==> config.mk <==
export PLATFORM = asap7
export DESIGN_NAME = flit_arbiter_4x1
export DESIGN_NICKNAME = d
export VERILOG_FILES = /design/src/rtl/flit_arbiter_4x1.sv
export SDC_FILE = /design/constraint.sdc
export NUM_CORES = 1
export LEC_CHECK = 0
export ABC_CLOCK_PERIOD_IN_PS = 220
export BUFFER_PORTS_ARGS = -buffer_cell BUFx2_ASAP7_75t_R
export CAP_MARGIN = 40
export CORE_MARGIN = 2
export CORE_UTILIZATION = 50
export CORNER = BC
export CTS_BUF_LIST = BUFx4_ASAP7_75t_R BUFx8_ASAP7_75t_R BUFx16f_ASAP7_75t_R
export CTS_CLUSTER_SIZE = 24
export DETAILED_ROUTE_END_ITERATION = 16
export PLACE_DENSITY_LB_ADDON = 0.2
export SYNTH_ARGS = -nofsm -noshare
export SYNTH_HDL_FRONTEND = slang
export SYNTH_SLANG_ARGS = --single-unit
==> constraint.sdc <==
# times in ps, capacitances in fF
create_clock -name clk -period 220 [get_ports clk]
set_input_delay 11 -clock clk [delete_from_list [all_inputs] [get_ports clk]]
set_output_delay 11 -clock clk [all_outputs]
set_load 0.5 [all_outputs]
==> src/rtl/flit_arbiter_4x1.sv <==
// 4:1 round-robin flit arbiter with packet lock and a single output register.
// A port keeps the lock until its tail flit transfers; other ports wait.
module flit_arbiter_4x1 #(
    parameter int FLIT_WIDTH = 6
) (
    input  logic                  clk,
    input  logic                  reset_n,
    input  logic [3:0]            in_valid,
    input  logic [FLIT_WIDTH-1:0] in_flit0,
    input  logic [FLIT_WIDTH-1:0] in_flit1,
    input  logic [FLIT_WIDTH-1:0] in_flit2,
    input  logic [FLIT_WIDTH-1:0] in_flit3,
    output logic [3:0]            in_ready,
    output logic                  out_valid,
    output logic [FLIT_WIDTH-1:0] out_flit,
    input  logic                  out_ready,
    output logic [1:0]            select,
    output logic [3:0]            grant
);

    typedef enum logic {
        IDLE,
        LOCKED
    } state_t;

    state_t                r_state;
    logic [1:0]            r_last;
    logic [1:0]            r_select;
    logic [3:0]            r_grant;
    logic                  r_out_valid;
    logic [FLIT_WIDTH-1:0] r_out_flit;

    logic [1:0]            w_pick;
    logic                  w_found;
    logic [FLIT_WIDTH-1:0] w_sel_flit;
    logic                  w_can_accept;
    logic [3:0]            w_in_ready;
    logic                  w_in_xfer;
    logic                  w_out_xfer;
    logic                  w_tail;

    // Search starts just after the last owner, so the last owner ranks lowest.
    always_comb begin
        w_pick  = r_last;
        w_found = 1'b0;
        for (int k = 1; k <= 4; k++) begin
            if (!w_found && in_valid[r_last + 2'(k)]) begin
                w_pick  = r_last + 2'(k);
                w_found = 1'b1;
            end
        end
    end

    always_comb begin
        w_sel_flit = in_flit0;
        case (r_select)
            2'd0: w_sel_flit = in_flit0;
            2'd1: w_sel_flit = in_flit1;
            2'd2: w_sel_flit = in_flit2;
            2'd3: w_sel_flit = in_flit3;
            default: w_sel_flit = in_flit0;
        endcase
    end

    assign w_can_accept = !r_out_valid || out_ready;

    always_comb begin
        w_in_ready = 4'b0000;
        if (r_state == LOCKED) begin
            w_in_ready[r_select] = w_can_accept;
        end
    end

    assign w_in_xfer  = in_valid[r_select] && w_in_ready[r_select];
    assign w_out_xfer = r_out_valid && out_ready;
    assign w_tail     = w_sel_flit[FLIT_WIDTH-1];

    always_ff @(posedge clk or negedge reset_n) begin
        if (!reset_n) begin
            r_state  <= IDLE;
            r_last   <= 2'd3;
            r_select <= 2'd0;
            r_grant  <= 4'b0000;
        end else begin
            unique case (r_state)
                IDLE: begin
                    r_grant <= 4'b0000;
                    if (w_found) begin
                        r_select <= w_pick;
                        r_grant  <= 4'b0001 << w_pick;
                        r_state  <= LOCKED;
                    end
                end
                LOCKED: begin
                    if (w_in_xfer && w_tail) begin
                        r_last  <= r_select;
                        r_grant <= 4'b0000;
                        r_state <= IDLE;
                    end
                end
            endcase
        end
    end

    // Output register drains regardless of the arbitration state.
    always_ff @(posedge clk or negedge reset_n) begin
        if (!reset_n) begin
            r_out_valid <= 1'b0;
            r_out_flit  <= '0;
        end else if (w_in_xfer) begin
            r_out_valid <= 1'b1;
            r_out_flit  <= w_sel_flit;
        end else if (w_out_xfer) begin
            r_out_valid <= 1'b0;
        end
    end

    assign in_ready  = w_in_ready;
    assign out_valid = r_out_valid;
    assign out_flit  = r_out_flit;
    assign select    = r_select;
    assign grant     = r_grant;

endmodule
Word level (Yosys, flattened, before mapping)
Index checks and enable logic that the tools add are counted.

storage, ports and cells
  register bits after elaboration = 16
  input bits = 31
  output and inout port bits = 17

cells by class
  add/subtract/negate cells = 3
  $lt $le $gt $ge = 6
  eq/ne operators = 4
  shift-type cells = 1
  muxes and demuxes = 32
  bitwise gates (word level) = 2
  reduce and logical (&&, ||, !) cells = 16

operators by type and width
  cell                                                    count
  one-hot mux 6 bit (4 select lines)                      1
  < comparator 2 x 3 -> 1 bit (second input constant)     5
  2-to-1 mux 1 bit                                        15
  binary-select mux 1 bit (select 2 bit)                  6
  2-to-1 mux 4 bit                                        3
  2-to-1 mux 2 bit                                        4
  one-hot mux 4 bit (2 select lines)                      1
  logical AND 1 bit                                       7
  adder 2 bit (second input constant)                     2
  bitwise AND 4 bit                                       1
  equality test 2 bit (second input constant)             2
  logical NOT 1 bit                                       4
  AND reduction 2 bit                                     2
  left shift 1 x 2 -> 4 bit (first input constant)        1
  adder 2 x 1 -> 2 bit (second input constant)            1
  demux 1 bit (select 2 bit)                              1
  equality test 2 x 1 -> 1 bit (second input constant)    1
  >= comparator 2 x 1 -> 1 bit (second input constant)    1
  logical NOT 2 bit                                       1
  inequality test 2 x 1 -> 1 bit (second input constant)  1
  one-hot mux 1 bit (2 select lines)                      1
  nonzero test 2 bit                                      1
  logical OR 1 bit                                        1
  NOT 1 bit                                               1

Longest topological paths before layout
Gate-level depths: netlist (run 1).

  word-level depth = 16
  gate-level depth with buffers = 7
  gate-level depth less buffers = 5

Worst setup path before layout (run 1)
Ideal clock, no wire load.

  kind = register to register
  from = register r_select[1] (netlist: select[1])
  to = register r_grant[0] (netlist: grant[0])
  setup time = 14.8 ps
  arrival time = 179.7 ps
  data required time = 205.2 ps
  slack = 25.5 ps
  cell stages (with the launch flop) = 8
  cell sequence = DFFASRHQNx1 > BUFx6f > INVx8 > OA211x2 > AOI22x1 > AO21x1 > BUFx6f > AO32x2

between the ends
  longest elaborated chain between the ends = 11

RTL lines
  item                                                                                                      RTL line  text
  start: declaration                                                                                        28        logic [1:0] r_select;
  start signal: assignment                                                                                  89        r_select <= w_pick;
  < comparator 2 x 3 -> 1 bit (implied by the code) / >= comparator 2 x 1 -> 1 bit (equally long branches)  70        w_in_ready[r_select] = w_can_accept;
  logical AND 1 bit (implied by the code)                                                                   70
  2-to-1 mux 1 bit (implied by the code)                                                                    70
  demux 1 bit (select 2 bit)                                                                                70
  bitwise AND 4 bit (no line)                                                                               -
  2-to-1 mux 4 bit                                                                                          69        if (r_state == LOCKED) begin
  binary-select mux 1 bit (select 2 bit)                                                                    74        assign w_in_xfer = in_valid[r_select] && w_in_ready[r_select];
  2-to-1 mux 1 bit (implied by the code)                                                                    74
  logical AND 1 bit                                                                                         74
  logical AND 1 bit (*)                                                                                     95        if (w_in_xfer && w_tail) begin
  inequality test 2 x 1 -> 1 bit (no line) (*)                                                              -
  end signal: assignment                                                                                    90        r_grant <= 4'b0001 << w_pick;
  end: declaration                                                                                          29        logic [3:0] r_grant;

Every way passes the cells marked *; elsewhere a longest branch is shown, timed or not. The select of a mux whose other input is x is not followed.
A chain may end at the register's enable or synchronous reset.

Final worst setup path (run 1)
  from = register r_select[0] (netlist: select[0])
  to = register r_grant[1] (netlist: grant[1])

The elaborated chain is that of the path after synthesis.

==> results.py, run 1 <==
metrics = {
    "run_status": {
        "status": "finished, final reports clean",
    },
    "pwr": {
        "power.switching_mw": 0.323,
        "power.leakage_nw": 10.5,
        "p_int_mw": 0.486,
        "power.share.clock": 0.108,
        "power_density_nw_per_um2": 36900,
        "power_frac_seq": 0.304,
        "combPwrFrac": 0.588,
        "p_sw_frac": 0.399,
        "vdd_drop_max_mv": 17.5,
    },
    "layout": {
        "insertedDiodeCount": 0,
        "syn_to_final_growth_pct": 36.1,
        "fill_cells": 195,
        "layout-drive-gt1-share": 0.455,
        "final_cell_mix": "BUFx2 (51), INVx1 (28), DFFASRHQNx1 (16), TIEHIx1 (16), NAND2x1 (15)",
        "fin_nets": 230,
        "layout_commonest_cell": "BUFx2",
    },
    "critical_path": {
        "cp.arrival_ps": 216,
        "required_ps": 244,
        "path_class": "flop to flop",
        "crit_path_max_fanout": 8,
        "startpoint_type": "flop",
        "endpoint_kind": "flop",
    },
    "place": {
        "gp_congestion": 0.519,
        "hpwlAfterDp_um": 338,
        "place.port_buffers": 47,
    },
    "clock_network": {
        "htreeDepth": 1,
        "hold_buffers": 4,
        "cts_resized": 0,
        "cts-root-buf": "BUFx4",
        "cts_tree": "done",
        "clk_pin_slew_worst_paths_ps": 14,
        "clock_path_buffers": 2,
        "postCtsSetupBuffers": 0,
        "clock_latency_ps": 37,
        "numClockSinks": 16,
        "numCtsBuffers": 3,
    },
    "drt": {
        "wirelength_um": 390,
        "dr.pass1.iters": 2,
        "viasPerCell": 5.82,
        "ant_nets": 0,
        "vias": 1384,
        "drt-initial-drc-count": 57,
        "drt_drc_violations_left": 0,
        "wl_per_cell_um": 1.64,
    },
    "global_routing": {
        "grt_max_degree": 17,
        "overflow": 0,
        "grt_pass1_vias": 1370,
        "busiest_layer": "M2",
        "grt_pass1_wl_um": 630,
        "gr-usage-m3": 0.0931,
        "m4_usage": 0.0329,
        "grtUsagem2": 0.107,
        "grtUsageTotal": 0.0531,
    },
    "sta": {
        "slew_viol_final": 0,
        "clock_skew_ps": 1.58,
        "setup_tns_ps": 0,
        "rsz0062_at_grt": "no",
        "setup_viol_count_final": 0,
        "max_freq_mhz": 5220,
        "min_period_over_period": 0.871,
        "holdWs_ps": 1.19,
        "slew_headroom": 0.825,
        "period_minus_slack_ps": 192,
        "finalHoldViolCount": 0,
        "worstMarginPinSlew_ps": 56.0,
    },
    "yosys": {
        "synth_comb_area_leader": "compound AO/OA/AOI/OAI gates",
        "yosys.area_share.simple": 0.164,
        "syn_area_um2": 16.1,
        "synth.ff_latch_count": 16,
        "ys_types": 25,
        "syn_inst": 129,
        "synth-xor-area-share": 0,
        "synthAdderAreaFrac": 0,
        "syn_area_per_cell_um2": 0.125,
        "ys_seq_area_frac": 0.377,
        "yosys_warnings": 1,
        "synth-compound-area-share": 0.325,
    },
    "die": {
        "die_w_um": 9.67,
        "core-area_um2": 30.3,
        "dieArea_um2": 93.6,
        "io_pins": 48,
        "rows": 20,
        "die_y_um": 9.67,
        "initial_core_util": 0.531,
    },
    "worst_hold_path": {
        "min-delay-path-class": "input port to async pin",
    },
    "flow_run": {
        "drv_cap": 0,
    },
}
-- critical path, cell delays in order (launching register included) --
cell and delay, ps:
DFFASRHQNx1 61, AND2x2 25, AO21x1 17, NAND2x1 14, AO21x1 34, AO32x2 24
-- metrics by stage --
| stage | power (mW) | cell area [um^2] | setup slack (ps) | std cells | util |
|---|---|---|---|---|---|
| after floorplan | 0.616 | 16.8 | 25.5 | 144 | - |
| after global placement | 0.721 | 21.1 | 35.7 | 230 | 0.697 |
| after detailed placement | 0.726 | 21.1 | 33.0 | 230 | 0.697 |
| after CTS | 0.815 | 21.9 | 30.5 | 238 | 0.723 |
| after global routing | 0.847 | 21.9 | 23.9 | 238 | 0.723 |
| final | 0.809 | 21.9 | 28.4 | 238 | 0.723 |
-- sequential cells by signal, summed over array words and instances, names as in the netlist --
signal,flops
r_state,1
out_valid,1
r_last,2
grant,4
out_flit,6
select,2
-- per-layer routing --
layer,vias up,wire (um)
M7,-,0
M6,0,0
M5,0,32
M4,26,51
M3,100,172
M2,707,133
M1,551,-
-- synthesized netlist by cell type --
cell,instances,area share
AND2x2,8,0.043
OA211x2,12,0.087
AO32x2,4,0.033
OR4x1,1,0.0063
AOI22x1,1,0.0091
AO22x1,2,0.016
INVx3,1,0.0045
OA21x2,3,0.019
DFFASRHQNx1,16,0.38
NAND2x1,15,0.082
BUFx4f,1,0.0072
AOI21x1,4,0.029
AO32x1,1,0.0072
TIEHIx1,1,0.0027
INVx8,1,0.0091
INVx1,28,0.076
INVx2,2,0.0072
AO21x1,8,0.043
BUFx6f,2,0.018
OAI21x1,7,0.051
BUFx2,2,0.0091
OR3x1,5,0.027
NOR2x1,1,0.0054
AO221x1,1,0.0091
AOI211x1,2,0.022
-- power groups by stage --
stage	clock [mW]	combinational, mW	sequential (mW)
6_report	0.0875	0.476	0.246
5_1_grt	0.0921	0.503	0.251
4_1_cts	0.0886	0.480	0.247
3_5_place_dp	0	0.477	0.249
3_3_place_gp	0	0.473	0.248
2_1_floorplan	0	0.387	0.228
-- final cells by class --
class                           count  area (um^2)  area share
Clock buffer                        4        0.481      0.0220
Multi-Input combinational cell     75         7.87       0.359
Sequential cell                    16         6.07       0.277
Inverter                           32         1.56      0.0712
Tie cell                           16        0.700      0.0319
Timing Repair Buffer               55         4.07       0.186
Tap cell                           40         1.17      0.0532
-- kinds of logic after synthesis --
logic type / Yosys count
AO/OA/AOI/OAI: 45
buffers and inverters: 37
AND/OR/NAND/NOR: 30
flip-flops: 16
other: 1
-- final timing paths --
path,start,end,slack (ps),depth (start not counted)
max,select[0],grant[1],28,5
max in group asynchronous,reset_n,r_last[0],191,3
min reg2reg,out_flit[2],out_flit[2],38,1
max reg2reg,select[0],grant[1],28,5
min,reset_n,out_flit[3],1,3
min in group clk,out_ready,out_valid,4,4
Note: power is estimated with default switching activity, not from simulation.
==> run 2: changes to the inputs <==
- SETUP_SLACK_MARGIN: not set -> 40.0
==> run 2 against run 1 <==
Net effect: clock power rose by 1%; maximum frequency rose by 5.9%; via count rose by 5.0%; register-to-register slack improved by 15 ps; wire length rose by 7.2%; core utilization rose by 3.4 points.
==> results.py, run 2 (synthesis gave the netlist of run 1 again) <==
metrics = {
    "global_routing": {
        "overflow": 0,
        "grt_max_degree": 21,
        "grt_pass1_wl_um": 641,
        "grt_pass1_vias": 1393,
        "grtUsageTotal": 0.0543,
    },
    "layout": {
        "largest_reg_flops": 6,
        "layout_commonest_cell": "BUFx2",
        "fin_nets": 240,
        "layout-drive-gt1-share": 0.486,
        "multi_input_area_um2": 7.89,
        "insertedDiodeCount": 0,
        "final_cell_mix": "BUFx2 (50), INVx1 (28), DFFASRHQNx1 (16), TIEHIx1 (16), NAND2x1 (15)",
        "final_util": 0.757,
        "syn_to_final_growth_pct": 42.6,
        "regArea_um2": 6.07,
        "fill_cells": 181,
    },
    "critical_path": {
        "path_class": "flop to primary output",
        "cp_num_buf_inv": 3,
        "r2r_setup_slack_ps": 44,
        "cp.arrival_ps": 170,
        "crit_path_end": "in_ready[2]",
        "cp_top_family": "flip-flops",
        "startpoint_type": "flop",
        "crit_top_cell": "BUFx3",
        "worst-path-stages": 5,
        "slowest_stage": "DFFASRHQNx1",
        "required_ps": 209,
        "crit_path_cell_trace": "BUFx3 > INVx8 > OA211x2 > AND2x2 > BUFx3",
        "crit_path_max_fanout": 6,
        "rr_startpoint": "select[1]",
        "crit-reg2reg-capture": "grant[3]",
        "worstSetupStartpoint": "select[1]",
        "ff2ff_path_depth": 6,
        "endpoint_kind": "primary output",
        "slowest_delay_ps": 44,
    },
    "clock_network": {
        "cts_tree": "done",
        "clock_path_buffers": 2,
        "clk_pin_slew_worst_paths_ps": 15,
        "numCtsBuffers": 3,
        "htreeDepth": 1,
        "clock_latency_ps": 37,
        "cts-root-buf": "BUFx4",
        "numClockSinks": 16,
    },
    "place": {
        "place.port_buffers": 47,
        "hpwlAfterDp_um": 347,
        "gp_congestion": 0.520,
    },
    "sta": {
        "setup_tns_ps": 0,
        "period_minus_slack_ps": 181,
        "finalHoldViolCount": 0,
        "clock_skew_ps": 1.60,
        "slew_headroom": 0.831,
        "slew_viol_final": 0,
        "min_period_over_period": 0.823,
        "rsz0062_at_grt": "yes",
        "setup_viol_count_final": 0,
        "worstMarginPinSlew_ps": 54.1,
        "max_freq_mhz": 5530,
    },
    "die": {
        "core-area_um2": 30.3,
        "dieArea_um2": 93.6,
        "initial_core_util": 0.531,
        "rows": 20,
        "die_w_um": 9.67,
        "die_y_um": 9.67,
        "io_pins": 48,
    },
    "drt": {
        "dr.pass1.iters": 3,
        "viasPerCell": 5.86,
        "ant_nets": 0,
        "drt_drc_violations_left": 0,
        "drt-initial-drc-count": 30,
        "vias": 1453,
        "wl_per_cell_um": 1.69,
        "wirelength_um": 418,
    },
    "pwr": {
        "vdd_drop_max_mv": 18.1,
        "power.leakage_nw": 11.5,
        "power_density_nw_per_um2": 38400,
    },
    "run_status": {
        "status": "finished, final reports clean",
    },
    "flow_run": {
        "drv_cap": 0,
    },
    "worst_hold_path": {
        "min-delay-path-class": "input port to async pin",
    },
}
[run 2: cell types whose count changed in the layout (fill, tap and decap cells not counted), sizes merged]
| cell | before | now |
|---|---|---|
| BUF | 59 | 69 |
[run 2: cell type report]
class,instances,share of cell area
clock buffers,4,0.0210
well taps,40,0.0508
flip-flops and latches,16,0.264
tie cells,16,0.0305
multi-input cells,75,0.344
repair buffers,65,0.221
inverters,32,0.0686
[run 2: worst reg2reg max path, stage delays in order, from the launching register on]
cell	delay [ps]
DFFASRHQNx1	44
BUFx3	20
INVx8	7
OA211x2	32
AOI22x1	16
AO21x2	22
AO32x2	23
[run 2: through the flow]
stage | setup slack, ps | total power, mW | cells | cell area (um^2) | hold slack (ps)
detailed placement | 24.9 | 0.725 | 229 | 21.1 | 17.5
finish | 39.0 | 0.881 | 248 | 22.9 | 0.290
CTS | 40.6 | 0.847 | 244 | 22.5 | 1.21
floorplan | 25.5 | 0.616 | 144 | 16.8 | -14.8
global route | 34.7 | 0.912 | 248 | 22.9 | 0.991
global placement | 29.0 | 0.715 | 229 | 21.1 | 17.5
[run 2: report_power, final]
part           internal (mW)  total (mW)  switching [mW]
clock                 0.0530      0.0888          0.0358
combinational          0.296       0.561           0.265
sequential             0.188       0.231          0.0432
total                  0.537       0.881           0.344
[run 2: worst min path at each step]
stage          cells past startpoint  slack, ps           to
6_report                           3        0.3  out_flit[3]
3_5_place_dp                       1         18  out_flit[4]
5_1_grt                            3          1  out_flit[3]
3_3_place_gp                       1         18  out_flit[4]
4_1_cts                            3          1  out_flit[4]
2_1_floorplan                      0        -15    r_last[0]
[run 2: what timing repair did]
item | CTS | global route
setup buffers | 7 | 4
hold endpoints to repair | 17 | 0
gates cloned | 0 | 0
pin swaps | 0 | 2
hold buffers | 4 | 0
gates resized for setup | 1 | 4
endpoints found under the setup margin | 17 | 14
[run 2: layer usage]
layer / wire length (um) / track usage / vias to the layer above
M6: 0 / 0 / 0
M2: 128 / 0.0951 / 757
M5: 33 / 0.0315 / 0
M1: - / - / 571
M4: 48 / 0.0249 / 30
M7: 0 / 0 / -
M3: 207 / 0.114 / 95
